===== config.mk =====
export PLATFORM = ihp-sg13g2
export DESIGN_NAME = my_adder_arbiter
export DESIGN_NICKNAME = d
export VERILOG_FILES = /design/src/rtl/my_adder_arbiter.sv
export SDC_FILE = /design/constraint.sdc
export NUM_CORES = 1
export LEC_CHECK = 0
export BUFFER_PORTS_ARGS = -buffer_cell sg13g2_buf_2
export CORE_ASPECT_RATIO = 1.4
export CORE_MARGIN = 24
export CORE_UTILIZATION = 30
export CTS_BUF_LIST = sg13g2_buf_4
export CTS_CLUSTER_DIAMETER = 120
export DETAILED_ROUTE_END_ITERATION = 7
export SLEW_MARGIN = 25
export SYNTH_ARGS = -nofsm -noshare
export SYNTH_HDL_FRONTEND = slang
export SYNTH_HIERARCHICAL = 1
export SYNTH_SLANG_ARGS = --single-unit

===== constraint.sdc =====
create_clock -name clk -period 1.5 [get_ports clk]
set_input_delay 0.3 -clock clk [delete_from_list [all_inputs] [get_ports clk]]
set_output_delay 0.3 -clock clk [all_outputs]
set_load 0.02 [all_outputs]

===== src/rtl/my_adder_arbiter.sv =====
// my_adder_arbiter: shares one combinational my_adder between two requesters.
// Operand pairs arrive over valid/ready handshakes and are latched. One addition
// runs at a time. The registered sum goes back on a shared bus, with a separate
// response valid/ready pair for each requester.
//
// Ports:
//   clk, rst_n                 clock, synchronous active-low reset
//   req{0,1}_valid/_ready      operand handshake (ready is combinational, IDLE only)
//   req{0,1}_a, req{0,1}_b     operands, WIDTH bits
//   rsp{0,1}_valid/_ready      result handshake for the owning requester
//   rsp_data                   registered sum, held after a transfer completes
//   rsp_carry                  registered carry-out (only with MY_ADDER_ARBITER_CARRY_EN)
//   busy                       high whenever the FSM is not in IDLE
//
// Build option: MY_ADDER_ARBITER_CARRY_EN adds the rsp_carry port.
// Only WIDTH = 16 is supported, which matches the shared adder.

module my_adder #(
  parameter int WIDTH = 16,
  parameter int OUT_W = WIDTH
) (
  input  logic [WIDTH-1:0] a_i,
  input  logic [WIDTH-1:0] b_i,
  output logic [OUT_W-1:0] sum_o
);
  assign sum_o = OUT_W'(a_i) + OUT_W'(b_i);
endmodule

// state | meaning
// IDLE  | waiting for a request; ready goes to the granted requester
// CALC  | adder is fed from the operand registers; the sum is captured at the next edge
// RESP  | rsp<owner>_valid is high; waits for rsp<owner>_ready
module my_adder_arbiter #(
  parameter int WIDTH = 16
) (
  input  logic             clk,
  input  logic             rst_n,
  input  logic             req0_valid,
  output logic             req0_ready,
  input  logic [WIDTH-1:0] req0_a,
  input  logic [WIDTH-1:0] req0_b,
  input  logic             req1_valid,
  output logic             req1_ready,
  input  logic [WIDTH-1:0] req1_a,
  input  logic [WIDTH-1:0] req1_b,
  output logic             rsp0_valid,
  input  logic             rsp0_ready,
  output logic             rsp1_valid,
  input  logic             rsp1_ready,
  output logic [WIDTH-1:0] rsp_data,
`ifdef MY_ADDER_ARBITER_CARRY_EN
  output logic             rsp_carry,
`endif
  output logic             busy
);

  typedef enum logic [1:0] {IDLE, CALC, RESP} state_e;

`ifdef MY_ADDER_ARBITER_CARRY_EN
  localparam int SUM_W = WIDTH + 1;
`else
  localparam int SUM_W = WIDTH;
`endif

  state_e           state_q, state_d;
  logic             prio_q, prio_d;
  logic             owner_q, owner_d;
  logic [WIDTH-1:0] a_q, a_d, b_q, b_d;
  logic [WIDTH-1:0] data_q, data_d;
  logic [SUM_W-1:0] sum;
  logic             grant0, grant1;
`ifdef MY_ADDER_ARBITER_CARRY_EN
  logic             carry_q, carry_d;
`endif

  my_adder #(.WIDTH(WIDTH), .OUT_W(SUM_W)) u_adder (
    .a_i   (a_q),
    .b_i   (b_q),
    .sum_o (sum)
  );

  always_comb begin
    state_d    = state_q;
    prio_d     = prio_q;
    owner_d    = owner_q;
    a_d        = a_q;
    b_d        = b_q;
    data_d     = data_q;
`ifdef MY_ADDER_ARBITER_CARRY_EN
    carry_d    = carry_q;
`endif
    grant0     = 1'b0;
    grant1     = 1'b0;
    req0_ready = 1'b0;
    req1_ready = 1'b0;
    rsp0_valid = 1'b0;
    rsp1_valid = 1'b0;
    case (state_q)
      IDLE: begin
        // Requester 1 wins if it is alone, or on a tie when it holds priority.
        grant1 = req1_valid && (!req0_valid || prio_q);
        grant0 = req0_valid && !grant1;
        // Keep ready low while reset is held so nothing looks accepted.
        req0_ready = grant0 && rst_n;
        req1_ready = grant1 && rst_n;
        if (grant0 || grant1) begin
          a_d     = grant1 ? req1_a : req0_a;
          b_d     = grant1 ? req1_b : req0_b;
          owner_d = grant1;
          prio_d  = !grant1;
          state_d = CALC;
        end
      end
      CALC: begin
        data_d  = sum[WIDTH-1:0];
`ifdef MY_ADDER_ARBITER_CARRY_EN
        carry_d = sum[WIDTH];
`endif
        state_d = RESP;
      end
      RESP: begin
        rsp0_valid = !owner_q;
        rsp1_valid = owner_q;
        if (owner_q ? rsp1_ready : rsp0_ready) state_d = IDLE;
      end
      default: state_d = IDLE;
    endcase
  end

  always_ff @(posedge clk) begin
    if (!rst_n) begin
      state_q <= IDLE;
      prio_q  <= 1'b0;
      owner_q <= 1'b0;
      a_q     <= '0;
      b_q     <= '0;
      data_q  <= '0;
`ifdef MY_ADDER_ARBITER_CARRY_EN
      carry_q <= 1'b0;
`endif
    end else begin
      state_q <= state_d;
      prio_q  <= prio_d;
      owner_q <= owner_d;
      a_q     <= a_d;
      b_q     <= b_d;
      data_q  <= data_d;
`ifdef MY_ADDER_ARBITER_CARRY_EN
      carry_q <= carry_d;
`endif
    end
  end

  assign rsp_data = data_q;
`ifdef MY_ADDER_ARBITER_CARRY_EN
  assign rsp_carry = carry_q;
`endif
  assign busy = (state_q != IDLE);

endmodule


===== ihp-sg13g2_excerpts/config.mk =====
# Some lines of ihp-sg13g2/config.mk
# A value set with ?= is a default, which the design's own settings replace.
export DONT_USE_CELLS += \
sg13g2_lgcp_1 \
sg13g2_sighold \
sg13g2_slgcp_1 \
sg13g2_dfrbp_2
export IO_PLACER_V ?= Metal2
export IO_PLACER_H ?= Metal3
export MIN_ROUTING_LAYER    ?= Metal2
export MAX_ROUTING_LAYER    ?= Metal5

===== ihp-sg13g2_excerpts/tech.lef =====
# Some lines of ihp-sg13g2/lef/sg13g2_tech.lef
LAYER Metal1
  TYPE ROUTING ;
  DIRECTION HORIZONTAL ;
  PITCH 0.42 ;
  WIDTH 0.16 ;
END Metal1
LAYER Metal2
  TYPE ROUTING ;
  DIRECTION VERTICAL ;
  PITCH 0.48 ;
  WIDTH 0.20 ;
END Metal2
LAYER Metal3
  TYPE ROUTING ;
  DIRECTION HORIZONTAL ;
  PITCH 0.42 ;
  WIDTH 0.20 ;
END Metal3
LAYER Metal4
  TYPE ROUTING ;
  DIRECTION VERTICAL ;
  PITCH 0.48 ;
  WIDTH 0.20 ;
END Metal4
LAYER Metal5
  TYPE ROUTING ;
  DIRECTION HORIZONTAL ;
  PITCH 0.42 ;
  WIDTH 0.20 ;
END Metal5
# Some lines of ihp-sg13g2/lef/sg13g2_stdcell.lef
SITE CoreSite
  CLASS CORE ;
  SIZE 0.48 BY 3.78 ;
END CoreSite

===== ihp-sg13g2_excerpts/setRC.tcl =====
# Some lines of ihp-sg13g2/setRC.tcl
# kohm/um and pF/um, for estimates until the routed wires are extracted.
set_layer_rc -layer Metal2 -resistance 2.53519E-03 -capacitance 1.69121E-04
set_layer_rc -layer Metal3 -resistance 1.54329E-03 -capacitance 1.82832E-04
set_layer_rc -layer Metal4 -resistance 6.31424E-04 -capacitance 1.66454E-04
set_layer_rc -layer Metal5 -resistance 6.84051E-04 -capacitance 8.57431E-05
set_wire_rc -signal -resistance 2.07259E-03 -capacitance 1.73072E-04
set_wire_rc -clock -resistance 2.48603E-03 -capacitance 1.44812E-04

===== ihp-sg13g2_excerpts/cells.lib =====
/* An excerpt, not the whole library; the values are those that the flow read. It holds, for a
   selection of cell families, the type with the most instances after synthesis (run 1). It also
   covers part of the worst setup path after synthesis (run 1). Delay tables are given for some arcs
   of that path, cut to the rows and columns near its slews and loads. Where several tables fit an
   arc's edges, the slowest sets its delay; tables that set no delay on this path are left out. The
   other tables are samples, cut to their first index points. Other cells, attributes and tables are
   omitted. */
/* ihp-sg13g2/lib/sg13g2_stdcell_typ_1p20V_25C.lib */
library (sg13g2_stdcell_typ_1p20V_25C) {
  delay_model : table_lookup;
  capacitive_load_unit (1,pf);
  leakage_power_unit : "1pW";
  time_unit : "1ns";
  voltage_unit : "1V";
  input_threshold_pct_fall : 50;
  input_threshold_pct_rise : 50;
  nom_temperature : 25;
  nom_voltage : 1.2;
  output_threshold_pct_fall : 50;
  output_threshold_pct_rise : 50;
  slew_lower_threshold_pct_fall : 20;
  slew_lower_threshold_pct_rise : 20;
  slew_upper_threshold_pct_fall : 80;
  slew_upper_threshold_pct_rise : 80;
  operating_conditions (sg13g2_stdcell_typ_1p20V_25C) {
    process : 1;
    temperature : 25;
    voltage : 1.2;
  }
  lu_table_template (TIMING_DELAY_7x7ds1) {
    variable_1 : input_net_transition;
    variable_2 : total_output_net_capacitance;
  }
  power_lut_template (passive_POWER_7x1ds1) {
    variable_1 : input_transition_time;
  }
  cell (sg13g2_a21oi_1) {
    area : 9.072;
    cell_leakage_power : 114.477;
    pin (Y) {
      direction : "output";
      function : "!((A1*A2)+B1)";
      timing () {
        related_pin : "A2";
        timing_sense : negative_unate;
        timing_type : combinational;
        cell_rise (TIMING_DELAY_7x7ds1) {
          index_1 ("0.0186, 0.0966");
          index_2 ("0.001, 0.0234, 0.039");
          values ( \
            "0.0549455, 0.186451, 0.276798", \
            "0.0831245, 0.219637, 0.310125" \
          );
        }
      }
    }
    pin (A1) {
      direction : "input";
      capacitance : 0.00301392;
    }
    pin (A2) {
      direction : "input";
      capacitance : 0.00304949;
    }
    pin (B1) {
      direction : "input";
      capacitance : 0.00287829;
    }
  }
  cell (sg13g2_dfrbpq_1) {
    area : 48.9888;
    cell_leakage_power : 510.516;
    pin (Q) {
      direction : "output";
      function : "IQ";
    }
    pin (CLK) {
      direction : "input";
      capacitance : 0.00276968;
      internal_power () {
        rise_power (passive_POWER_7x1ds1) {
          index_1 ("0.0186, 0.0966, 0.174");
          values ( \
            "0.0110468, 0.0106605, 0.0106869" \
          );
        }
      }
    }
    pin (D) {
      direction : "input";
      capacitance : 0.00141962;
    }
    pin (RESET_B) {
      direction : "input";
      capacitance : 0.00508666;
    }
    ff (IQ,IQN) {
      clear : "RESET_B'";
      clocked_on : "CLK";
      next_state : "D";
    }
  }
  cell (sg13g2_nand2_1) {
    area : 7.2576;
    cell_leakage_power : 81.2456;
    pin (Y) {
      direction : "output";
      function : "!(A*B)";
    }
    pin (A) {
      direction : "input";
      capacitance : 0.00288593;
    }
    pin (B) {
      direction : "input";
      capacitance : 0.00297812;
    }
  }
  cell (sg13g2_nand3_1) {
    area : 9.072;
    pin (Y) {
      direction : "output";
      function : "!(A*B*C)";
      timing () {
        related_pin : "C";
        timing_sense : negative_unate;
        timing_type : combinational;
        cell_rise (TIMING_DELAY_7x7ds1) {
          index_1 ("0.0186, 0.0966");
          index_2 ("0.001, 0.0234");
          values ( \
            "0.0313866, 0.0958941", \
            "0.0617536, 0.139592" \
          );
        }
      }
    }
    pin (A) {
      direction : "input";
      capacitance : 0.00287977;
    }
    pin (B) {
      direction : "input";
      capacitance : 0.00300949;
    }
    pin (C) {
      direction : "input";
      capacitance : 0.00297917;
    }
  }
  cell (sg13g2_nor2_1) {
    area : 7.2576;
    pin (Y) {
      direction : "output";
      function : "!(A+B)";
      timing () {
        related_pin : "A";
        timing_sense : negative_unate;
        timing_type : combinational;
        cell_fall (TIMING_DELAY_7x7ds1) {
          index_1 ("0.0966, 0.174, 0.3294");
          index_2 ("0.001, 0.0234");
          values ( \
            "0.0514367, 0.123247", \
            "0.0665129, 0.158645", \
            "0.0866908, 0.21205" \
          );
        }
      }
    }
    pin (A) {
      direction : "input";
      capacitance : 0.00304068;
    }
    pin (B) {
      direction : "input";
      capacitance : 0.00291906;
    }
  }
  cell (sg13g2_o21ai_1) {
    area : 9.072;
    pin (Y) {
      direction : "output";
      function : "!((A1+A2)*B1)";
      timing () {
        related_pin : "A1";
        timing_sense : negative_unate;
        timing_type : combinational;
        cell_fall (TIMING_DELAY_7x7ds1) {
          index_1 ("0.0966, 0.174, 0.3294");
          index_2 ("0.001, 0.0234");
          values ( \
            "0.0732122, 0.176555", \
            "0.089886, 0.206298", \
            "0.11147, 0.254549" \
          );
        }
      }
    }
    pin (A1) {
      direction : "input";
      capacitance : 0.00337155;
    }
    pin (A2) {
      direction : "input";
      capacitance : 0.0033406;
    }
    pin (B1) {
      direction : "input";
      capacitance : 0.00320963;
    }
  }
  cell (sg13g2_or4_1) {
    area : 14.5152;
    pin (X) {
      direction : "output";
      function : "(A+B+C+D)";
      timing () {
        related_pin : "B";
        timing_sense : positive_unate;
        timing_type : combinational;
        cell_fall (TIMING_DELAY_7x7ds1) {
          index_1 ("0.0186, 0.0966");
          index_2 ("0.001, 0.0234");
          values ( \
            "0.181325, 0.268258", \
            "0.207851, 0.294941" \
          );
        }
      }
    }
    pin (A) {
      direction : "input";
      capacitance : 0.00258785;
    }
    pin (B) {
      direction : "input";
      capacitance : 0.00249715;
    }
    pin (C) {
      direction : "input";
      capacitance : 0.00246439;
    }
    pin (D) {
      direction : "input";
      capacitance : 0.00238229;
    }
  }
  cell (sg13g2_xnor2_1) {
    area : 14.5152;
    pin (Y) {
      direction : "output";
      function : "!(A^B)";
      timing () {
        related_pin : "B";
        timing_sense : positive_unate;
        timing_type : combinational;
        when : "A";
        cell_rise (TIMING_DELAY_7x7ds1) {
          index_1 ("0.0186, 0.0966, 0.174");
          index_2 ("0.001, 0.0234, 0.039");
          values ( \
            "0.0680719, 0.134896, 0.177704", \
            "0.100331, 0.168662, 0.211868", \
            "0.121679, 0.190904, 0.234317" \
          );
        }
      }
    }
    pin (A) {
      direction : "input";
      capacitance : 0.00562179;
    }
    pin (B) {
      direction : "input";
      capacitance : 0.00508831;
    }
  }
}

Word-level counts from Yosys, hierarchy flattened. Cells that the tools add are included.

Flip-flop bits (word level): 52. Logic and storage cells: 34.

Reductions and logical operators: 13. Muxes and demuxes: 10. Equal/unequal tests: 4. Add/sub/neg operators: 1.

Operators with widths (number): two-way mux 16 bit (2); adder 16 bit (1); case mux 2 bit (3 select lines) (1); two-way mux 1 bit (5); logical AND 1 bit (4); two-way mux 2 bit (2); != test 2 bit (second input constant) (2); AND reduction 2 bit (2); zero test 1 bit (3); equality test 2 x 1 -> 1 bit (second input constant) (1); equality test 2 bit (second input constant) (1); zero test 2 bit (1); logical OR 1 bit (2); nonzero test 2 bit (1).

Longest topological paths before layout. Gate-level depths: netlist (run 1).

Depth after elaboration: 8. Gate-level depth with buffers: 12. Gate-level depth less buffers: 12.

Cells and area by module. The synthesis (run 1) kept the hierarchy.

Modules (own cells, without submodules): my_adder_arbiter (area each 4449.5 um2, cells each 241, instances 1); my_adder (area each 1353.4 um2, cells each 129, instances 1).

Worst setup path before layout (run 1). OpenSTA, ideal clock, no wires.

Path kind: register to register. Start: reg a_q[2]. End: reg data_q[10] (netlist: rsp_data[10]). Slack: -0.068 ns. Clock period less this slack: 1.568 ns. Stages on the path, launching flop included: 13. Arrival: 1.442 ns. Setup time: 0.126 ns. Data required time: 1.374 ns. Path through: dfrbpq_1 nor2_1 or4_1 a22oi_1 o21ai_1 nand3_1 a21oi_2 o21ai_1 nand3_1 a21oi_1 xnor2_1 nand2_1 a21oi_1.

Longest elaborated chain between the ends: 1.

RTL lines: start, declared (line 68) `logic [WIDTH-1:0] a_q, a_d, b_q, b_d;`; start signal, assigned (line 135) `a_q <= '0;`; start signal, assigned (line 145) `a_q <= a_d;`; adder 16 bit (line 26) `assign sum_o = OUT_W'(a_i) + OUT_W'(b_i);`; net sum[10] (line 70) `logic [SUM_W-1:0] sum;`; end signal, assigned (line 147) `data_q <= data_d;`; end, declared (line 69) `logic [WIDTH-1:0] data_q, data_d;`.

The timed path passes the listed nets, and every way through them passes these cells. A chain may end at the register's enable or synchronous reset.

Final worst setup path (run 1).
Start: reg a_q[0]. End: reg data_q[10] (netlist: rsp_data[10]).

Same word-level chain as after synthesis.

The excerpt's cells in the synthesized netlist (run 1).
Cells by type: a21oi_1 (number 62, area 562.5 um2); nand2_1 (number 59, area 428.2 um2); dfrbpq_1 (number 52, area 2547.4 um2); xnor2_1 (number 23, area 333.8 um2); nor2_1 (number 21, area 152.4 um2); o21ai_1 (number 14, area 127.0 um2); nand3_1 (number 9, area 81.6 um2); or4_1 (number 1, area 14.5 um2); types not in the excerpt (21) (number 129, area 1555.4 um2); total (number 370, area 5802.9 um2).

Slew, load and delay along the worst setup path after synthesis (run 1). OpenSTA, ideal clock, no wires.

Path kind: register to register. Clock arrival at the launching flip-flop: 0.0000 ns.

Arcs: dfrbpq_1 (arc CLK to Q, edges rise to rise, input transition 0.0000 ns, fanout 7, output load 0.0240 pF, arc delay 0.2142 ns, arrival at the output 0.2142 ns); nor2_1 (arc A to Y, edges rise to fall, input transition 0.1056 ns, fanout 2, output load 0.0056 pF, arc delay 0.0685 ns, arrival at the output 0.2827 ns); or4_1 (arc B to X, edges fall to fall, input transition 0.0446 ns, fanout 1, output load 0.0030 pF, arc delay 0.1981 ns, arrival at the output 0.4808 ns); a22oi_1 (arc A2 to Y, edges fall to rise, input transition 0.0423 ns, fanout 3, output load 0.0099 pF, arc delay 0.1232 ns, arrival at the output 0.6040 ns); o21ai_1 (arc A1 to Y, edges rise to fall, input transition 0.1260 ns, fanout 3, output load 0.0087 pF, arc delay 0.1168 ns, arrival at the output 0.7207 ns); nand3_1 (arc C to Y, edges fall to rise, input transition 0.0800 ns, fanout 3, output load 0.0148 pF, arc delay 0.1016 ns, arrival at the output 0.8223 ns); a21oi_2 (arc A2 to Y, edges rise to fall, input transition 0.0936 ns, fanout 2, output load 0.0064 pF, arc delay 0.0800 ns, arrival at the output 0.9023 ns); o21ai_1 (arc A1 to Y, edges fall to rise, input transition 0.0561 ns, fanout 3, output load 0.0090 pF, arc delay 0.1374 ns, arrival at the output 1.0397 ns); nand3_1 (arc B to Y, edges rise to fall, input transition 0.1273 ns, fanout 1, output load 0.0030 pF, arc delay 0.0995 ns, arrival at the output 1.1392 ns); a21oi_1 (arc A2 to Y, edges fall to rise, input transition 0.0625 ns, fanout 1, output load 0.0051 pF, arc delay 0.0954 ns, arrival at the output 1.2346 ns); xnor2_1 (arc B to Y, edges rise to rise, input transition 0.0747 ns, fanout 1, output load 0.0029 pF, arc delay 0.0971 ns, arrival at the output 1.3317 ns); nand2_1 (arc A to Y, edges rise to fall, input transition 0.0636 ns, fanout 1, output load 0.0030 pF, arc delay 0.0528 ns, arrival at the output 1.3845 ns); a21oi_1 (arc A1 to Y, edges fall to rise, input transition 0.0437 ns, fanout 1, output load 0.0014 pF, arc delay 0.0576 ns, arrival at the output 1.4422 ns).

Arrival: 1.4422 ns. Data required time: 1.3739 ns. Slack: -0.0683 ns.

==> run metrics, run 1 <==
outcome finished with violations; failing checks negative setup slack; pre-CTS setup slack -0.1484 ns; fraction of layout cells with a size suffix above 1 21.75%; width of the die 165.6 µm; grt total ovfl 0; RSZ-0062 raised after global routing true; WS Path Type flop to flop; Design Area, Final 7385 µm²; Critical Path End Type flop; final wirelength 13.62 mm; library cells used by synthesis 29; Area contributors post-synth dfrbpq_1 44%, a21oi_1 9.7%, nand2_1 7.4%; HP Class input pin to flop; Bufs on Longest Clock Path 2; Worst-Margin Slew 0.2046 ns; critical path cell sequence a22oi_1, o21ai_1, a21o_1, nand4_1, nand3_1, a21oi_2, o21ai_1, nand3_1, a21oi_1, xnor2_1, nand2_1, a21oi_1; CP Data Arrival Time 1.83 ns; HPWL after DPL 11.38 mm; drt pass-1 iters 4; leading area contributor after synthesis dfrbpq_1; detailed-route via count 3187; syn_area_per_cell 15.69 µm²; # Taps 0; CP max stage cell dfrbpq_2; max-fanout violation count 0; Final Cycle Share 114.2%; CP bufs+invs 0; Max Cap Violations 0; mapped cell area 5804 µm²; DR vias/cell 5.457; endpoints failing setup 8; Worst-path clk slew 0.05 ns; CP max FO 3; IO Port Bufs 90; initial antenna violation count 0; footprint of the multi-input gates 2847 µm²; commonest non-fill, non-tap cells in the layout 96 x buf_2, 71 x buf_1, 58 x nand2_1, 58 x a21oi_1, 52 x tiehi; Reg2Reg Depth 12; total CTS buffers 9; wire length on Metal2 7.586 mm; Seq. cell area 2562 µm²; gr usage total 5.392%; final setup margin -0.2123 ns; crit path time final 1.712 ns; Antenna Cells 0; final design utilization 39.72%; Hold Crit Depth 3; Synth top area share 43.90%; Worst Clk Skew 0.007761 ns; drt drc 0; WP depth 12; final antenna-violating net count 0; CTS tree done; post-layout net count 649; final hold violations 0; fillcell total 1225; WHS Endpoint a_q[9]; depth of the CTS H-tree 3; core area 18590 µm²; Top Ports 91; final RePlAce weighted congestion 0.5337; drt wl/cell 23.32 µm; Rel. slew slack 91.84%; DRC marker count from the first detailed-route iteration 178; Ys Warns 4; die height 212.6 µm; standard-cell row count 42; reg-to-reg setup timing slack -0.21 ns; r2r startpoint a_q[0]; peak supply drop 0.009727 V; Metal4 wire len 494 µm; Area Overhead vs Synth 27.23%; CTS sink count 52; CP top delay family compound AO/OA/AOI/OAI gates; flops & latches, synth 52; post-synthesis sequential area ratio 43.90%; Metal3 wire len 5.537 mm; end of the worst register-to-register path rsp_data[10]; largest net degree at the start of global routing 9; Sum Neg Setup Slack -1.269 ns; number of global-route vias before repair 3229; starting density of the core 31.22%; final slew viol count 0; first-pass GRT wire length 20.86 mm; Worst Hold Launch req1_a[9]; die area 35190 µm²; Worst Setup SP a_q[0]; commonest non-fill, non-tap cell in the layout buf_2; leakage power 722.9 nW; CTS Root Cell buf_4; Crit path required time 1.62 ns; Hold Buf Count CTS 0; Power Density 437.5 nW/µm²; Post-Place Cell Area 7098 µm²; CP Launch Type flop; worst hold margin 0.2248 ns; post-synthesis instance total 370; biggest cell delay along the critical path 0.19 ns; f_max 0.5840 GHz; worst skew pair latency 0.24 ns
-- worst min-delay path, stage by stage --
cell,delay [ns]
buf_2,0.06
nand2_1,0.03
a21oi_1,0.05
-- final cells by class --
| cell class | instances | share of cell area [%] |
|---|---|---|
| Multi-Input combinational cell | 289 | 38.55 |
| Sequential cell | 52 | 34.69 |
| Timing Repair Buffer | 167 | 18.77 |
| Tie cell | 52 | 5.111 |
| Clock buffer | 9 | 1.769 |
| Inverter | 8 | 0.5897 |
| Clock inverter | 7 | 0.5160 |
-- where the power goes --
| group | switching, mW | internal (mW) | total [mW] |
|---|---|---|---|
| Sequential | 0.0619 | 2.02 | 2.08 |
| Combinational | 0.333 | 0.281 | 0.614 |
| Clock | 0.301 | 0.235 | 0.537 |
| Total | 0.696 | 2.53 | 3.23 |
-- what timing repair did --
| item | CTS | global route |
|---|---|---|
| pin swaps | 8 | 11 |
| endpoints found under the setup margin | 8 | 9 |
| gates resized for setup | 9 | 4 |
| hold endpoints to repair | 0 | 0 |
| setup buffers | 9 | 5 |
| gates cloned | 0 | 0 |
-- metal layers --
metal / part of all wire, % / GRT usage (%)
Metal3: 41 / 7.762
Metal5: 0 / 0
Metal2: 56 / 14.46
Metal4: 3.6 / 0
-- how the worst max path moves through the flow --
stage	endpoint
after floorplan	rsp_data[10]
after global placement	rsp_data[15]
after detailed placement	rsp_data[15]
after CTS	rsp_data[10]
after global routing	rsp_data[10]
final	rsp_data[10]
-- stage by stage --
stage,total power [mW],instances
finish,3.231,584
global route,3.393,584
CTS,3.263,583
detailed placement,2.707,559
global placement,2.694,559
floorplan,2.549,421
-- cells in the mapped netlist --
master     n
a221oi_1   2
a21oi_2    1
mux2_1     1
or4_1      1
and2_1     4
nor2b_1    2
nand4_1    5
buf_16     3
buf_1      8
nand2b_1  18
inv_1      8
buf_8      9
nor2_2     2
or2_1      5
nand2_1   59
xor2_1     8
nand3_1    9
and3_1     3
dfrbpq_1  52
tiehi      1
a21o_1     5
a22oi_1   35
o21ai_1   14
nor2_1    21
a21oi_1   62
nor2b_2    1
nand3b_1   4
nor3_1     4
xnor2_1   23
-- registers in the layout (all words and copies together), names as in the netlist --
signal / cells
prio_q: 1
b_q: 16
rsp_data: 16
a_q: 16
owner_q: 1
state_q: 2
-- logic make-up (layout without fill, tap and decap cells) --
family                    count (synthesis)  count (layout)  synth area share, %
xor gates and xnor gates                 31              31                7.754
other                                     1              52               0.1251
DFF                                      52              52                43.90
AOI/OAI and AO/OA                       119             119                20.27
buffers and inverters                    28             191                7.754
and+or+nand+nor                         138             138                19.89
muxes                                     1               1               0.3127
No activity file was read; power rests on OpenSTA's default activity.
==> run 2, diff against run 1 <==
SETUP_SLACK_MARGIN = 0.3   (was default)
==> run 2 against run 1 <==
  * The flow still finishes with violations (negative setup slack)
  * Cell count up 0.68%
  * Routed wire length is 0.70% higher
  * Via count down 0.63%
  * Clock-buffer cell count is the same
  * Clock power grew 1%
  * Final area rose by 1.9%
  * Register-to-register slack improved by 0.04 ns
  * Clock skew barely moved
  * Non-clock buffer count up 4
  * Sequential power hardly changed
  * Global-route usage decreased by 0.071 points
  * Worst hold slack worse by 0.0044 ns
  * Critical endpoint unchanged
  * Highest routed layer unchanged
==> run metrics, run 2 (synthesized netlist as in run 1, its figures left out) <==
outcome finished with violations; failing checks negative setup slack; f_max 0.5985 GHz; CTS tree done; final wirelength 13.71 mm; Worst Hold Launch req1_b[6]; CTS Root Cell buf_4; crit path time final 1.671 ns; largest net degree at the start of global routing 9; RSZ-0062 raised after global routing true; # Taps 0; final antenna-violating net count 0; starting density of the core 31.22%; die height 212.6 µm; Top Ports 91; non-filler instance count after layout 588; leakage power 719.4 nW; IO Port Bufs 90; endpoints failing setup 8; CP Launch Type flop; die area 35190 µm²; DR vias/cell 5.386; final slew viol count 0; Area Overhead vs Synth 29.63%; CP Data Arrival Time 1.79 ns; total CTS buffers 9; Hold Crit Depth 3; Reg2Reg Depth 12; Worst Clk Skew 0.007700 ns; Antenna Cells 0; gr usage total 5.321%; WHS Endpoint b_q[6]; max-fanout violation count 0; detailed-route via count 3167; worst hold margin 0.2203 ns; drt drc 0; final hold violations 0; initial antenna violation count 0; WS Path Type flop to flop; Worst-path clk slew 0.05 ns; HPWL after DPL 11.38 mm; worst skew pair latency 0.24 ns; width of the die 165.6 µm; pre-CTS setup slack -0.1697 ns; Power Density 435.2 nW/µm²; grt total ovfl 0; dpl cells 553; commonest non-fill, non-tap cell in the layout buf_2; Crit path required time 1.62 ns; final RePlAce weighted congestion 0.5171; final setup margin -0.1708 ns; peak supply drop 0.007435 V; Bufs on Longest Clock Path 2; drt pass-1 iters 4; depth of the CTS H-tree 3; Sum Neg Setup Slack -1.084 ns; commonest non-fill, non-tap cells in the layout 94 x buf_2, 68 x buf_1, 58 x nand2_1; reg-to-reg setup timing slack -0.17 ns; drt wl/cell 23.32 µm; r2r startpoint a_q[1]; fraction of layout cells with a size suffix above 1 23.81%; standard-cell row count 42; CTS sink count 52; Worst-Margin Slew 0.2040 ns; core area 18590 µm²; number of global-route vias before repair 3198; Critical Path End Type flop; Hold Buf Count CTS 0; end of the worst register-to-register path rsp_data[10]; first-pass GRT wire length 20.87 mm; DRC marker count from the first detailed-route iteration 178; Rel. slew slack 91.86%; CP max FO 3; Final Cycle Share 111.4%; Max Cap Violations 0; post-layout net count 653; HP Class input pin to flop
-- run 2: timing repair --
item	4_1_cts	5_1_grt
gates resized for setup	7	20
cloned	0	0
setup buffers	11	8
hold endpoints to repair	0	0
endpoints found under the setup margin	19	35
pin swaps	12	10
-- run 2: area by class of cell --
class | count | area, µm²
clock buffers | 9 | 130.6
inverters | 8 | 43.55
fillers | 1204 | 11070
multi-input cells | 289 | 2841
clock inverters | 7 | 38.10
tie cells | 52 | 377.4
flip-flops and latches | 52 | 2571
repair buffers | 171 | 1522
-- run 2: worst max-delay path by stage --
stage / from / endpoint / slack [ns]
floorplan: a_q[0] / rsp_data[10] / 0.008
global placement: a_q[0] / rsp_data[10] / -0.1
detailed placement: a_q[0] / rsp_data[10] / -0.17
CTS: a_q[1] / rsp_data[10] / -0.14
global route: a_q[1] / rsp_data[13] / -0.32
finish: a_q[1] / rsp_data[10] / -0.17
-- run 2: critical path, stage by stage (launching register included) --
cell and delay [ns]:
dfrbpq_2 0.20, nor2_1 0.16, or4_1 0.14, a22oi_1 0.10
o21ai_1 0.17, nand3_1 0.18, nor2_1 0.12, o21ai_1 0.11
a21oi_1 0.13, a21oi_2 0.05, xnor2_1 0.07, nand2_1 0.06
a21oi_1 0.06
-- run 2: layer usage --
metal / up-vias / global-route usage, % / wire length (µm)
Metal1: 1712 / - / -
Metal2: 1374 / 13.84 / 7604
Metal3: 81 / 7.945 / 5726
Metal4: 0 / 0.07606 / 383
Metal5: - / 0 / 0
-- run 2: power breakdown --
part           internal, mW  total, mW  switching [mW]
clock network         0.235      0.545           0.309
logic                 0.306      0.641           0.335
registers              2.02       2.09          0.0676
total                  2.56       3.27           0.711
-- run 2: per-stage QoR --
step | cell area, µm² | utilization [%] | total power, mW
2_1_floorplan | 6196 | - | 2.554
3_3_place_gp | 7082 | 38.09 | 2.693
3_5_place_dp | 7082 | 38.09 | 2.710
4_1_cts | 7356 | 39.56 | 3.267
5_1_grt | 7524 | 40.47 | 3.431
6_report | 7524 | 40.47 | 3.275
==> run 3, diff against run 2 <==
SETUP_SLACK_MARGIN = 0.05   (was 0.3)
clock period = 1.7 ns   (was 1.5 ns; I/O delays follow)
==> run 3 against run 2 <==
  * The run now ends clean
  * Via count decreased by 1.5%
  * Worst hold slack improved by 0.038 ns
  * Utilization decreased by 1.9 points
  * Sequential power decreased by 12%
  * Combinational power decreased by 18%
  * Maximum frequency decreased by 1.3%
  * First-iteration DRC count decreased by 2.8%
  * Critical endpoint unchanged
  * Largest cell class unchanged
==> run metrics, run 3 (synthesized netlist as in run 1, its figures left out) <==
Area Overhead vs Synth 23.41%; pre-CTS setup slack 0.005737 ns; Int Power 2.218 mW; depth of the CTS H-tree 3; endpoints failing setup 0; Hold Buf Count CTS 0; Power Density 395.6 nW/µm²; Rel. slew slack 87.79%; Top Ports 91; width of the die 165.6 µm; Clock power frac 16.6%; Bufs on Longest Clock Path 2; grt total ovfl 0; f_max 0.5906 GHz; CTS Root Cell buf_4; core area 18590 µm²; number of global-route vias before repair 3093; WHS Endpoint a_q[6]; CP Launch Type flop; commonest non-fill, non-tap cell in the layout buf_2; Hold Crit Depth 3; HPWL after DPL 11.39 mm; first-pass GRT wire length 20.68 mm; crit path time final 1.693 ns; CP Data Arrival Time 1.82 ns; worst skew pair latency 0.25 ns; commonest non-fill, non-tap cells in the layout 94 x buf_2, 59 x nand2_1, 58 x a21oi_1; post-layout net count 622; final setup margin 0.006879 ns; Seq pwr share 64.9%; final RePlAce weighted congestion 0.5259; Psw 614.6 µW; final antenna-violating net count 0; max-fanout violation count 0; initial antenna violation count 0; total CTS buffers 9; final design utilization 38.52%; die height 212.6 µm; fraction of layout cells with a size suffix above 1 21.12%; CTS sink count 52; Reg2Reg Depth 12; standard-cell row count 42; RSZ-0062 raised after global routing true; reg-to-reg setup timing slack 0.007 ns; final wirelength 13.67 mm; combinational power share 18.4%; dpl cells 534; end of the worst register-to-register path rsp_data[10]; starting density of the core 31.22%; Max Cap Violations 0; CTS tree done; Worst Hold Launch req1_a[6]; HP Class input pin to flop; Tot Pwr 2.834 mW; drt drc 0; r2r startpoint b_q[0]; drt pass-1 iters 4; Worst-path clk slew 0.05 ns; WS Path Type flop to flop; Critical Path End Type flop; die area 35190 µm²; Final Cycle Share 99.60%; Sum Neg Setup Slack 0 ns; Sw Share 21.69%; Antenna Cells 0; DRC marker count from the first detailed-route iteration 173; gr usage total 5.349%; DR vias/cell 5.630; peak supply drop 0.004706 V; IO Port Bufs 90; # Taps 0; largest net degree at the start of global routing 9; final hold violations 0; non-filler instance count after layout 554; drt wl/cell 24.68 µm; detailed-route via count 3119; Worst-Margin Slew 0.3061 ns; leakage power 734.5 nW; Worst Clk Skew 0.007545 ns; outcome completed; final slew viol count 0; Crit path required time 1.82 ns; CP max FO 3
run 3: metal layers:
layer / global-route usage (%) / wire length [µm] / vias up
Metal5: 0 / 0 / -
Metal4: 0 / 384 / 0
Metal3: 8.504 / 6082 / 79
Metal2: 13.35 / 7207 / 1398
Metal1: - / - / 1642
run 3: power groups by stage:
stage | Combinational [mW] | Clock [mW] | Sequential, mW
CTS | 0.516 | 0.488 | 1.84
finish | 0.523 | 0.471 | 1.84
floorplan | 0.378 | 0 | 1.87
detailed placement | 0.513 | 0 | 1.86
global route | 0.582 | 0.539 | 1.85
global placement | 0.502 | 0 | 1.86
run 3: timing repair:
item                       4_1_cts  5_1_grt
pin swaps                       16        8
setup buffers                    4        3
hold endpoints to repair         0        0
setup endpoints to repair        3        7
gates resized for setup          3        6
run 3: worst max-delay path, stage by stage (launching register included):
cell and delay (ns):
dfrbpq_1 0.19, a22oi_1 0.12, or4_1 0.18, a22oi_1 0.15, o21ai_1 0.14, nand3_1 0.12, a21oi_2 0.08, o21ai_1 0.15
a21oi_1 0.11, a21oi_1 0.10, xnor2_1 0.11, nand2_1 0.06, a21oi_1 0.06
run 3: area by class of cell:
cell class	count	area [µm²]
clock buffer	9	130.6
sequential	52	2551
timing repair buffer	140	1203
multi-input combinational	289	2836
tie	52	377.4
inverter	8	43.55
clock inverter	4	21.77
fill	1233	11430
run 3: worst max path at each step:
| stage | from | to | slack [ns] | depth (start not counted) |
|---|---|---|---|---|
| 3_5_place_dp | a_q[3] | rsp_data[10] | 0.006 | 12 |
| 6_report | b_q[0] | rsp_data[10] | 0.007 | 12 |
| 3_3_place_gp | a_q[3] | rsp_data[10] | 0.06 | 12 |
| 5_1_grt | b_q[0] | rsp_data[15] | -0.11 | 13 |
| 4_1_cts | b_q[0] | rsp_data[10] | 0.05 | 12 |
| 2_1_floorplan | a_q[2] | rsp_data[10] | 0.13 | 12 |
run 3: per-stage QoR:
| stage | hold WS, ns | area [µm²] |
|---|---|---|
| after floorplan | 0.2910 | 6174 |
| after global placement | 0.2939 | 6920 |
| after detailed placement | 0.2976 | 6920 |
| after CTS | 0.2438 | 7111 |
| after global routing | 0.2260 | 7163 |
| final | 0.2588 | 7163 |
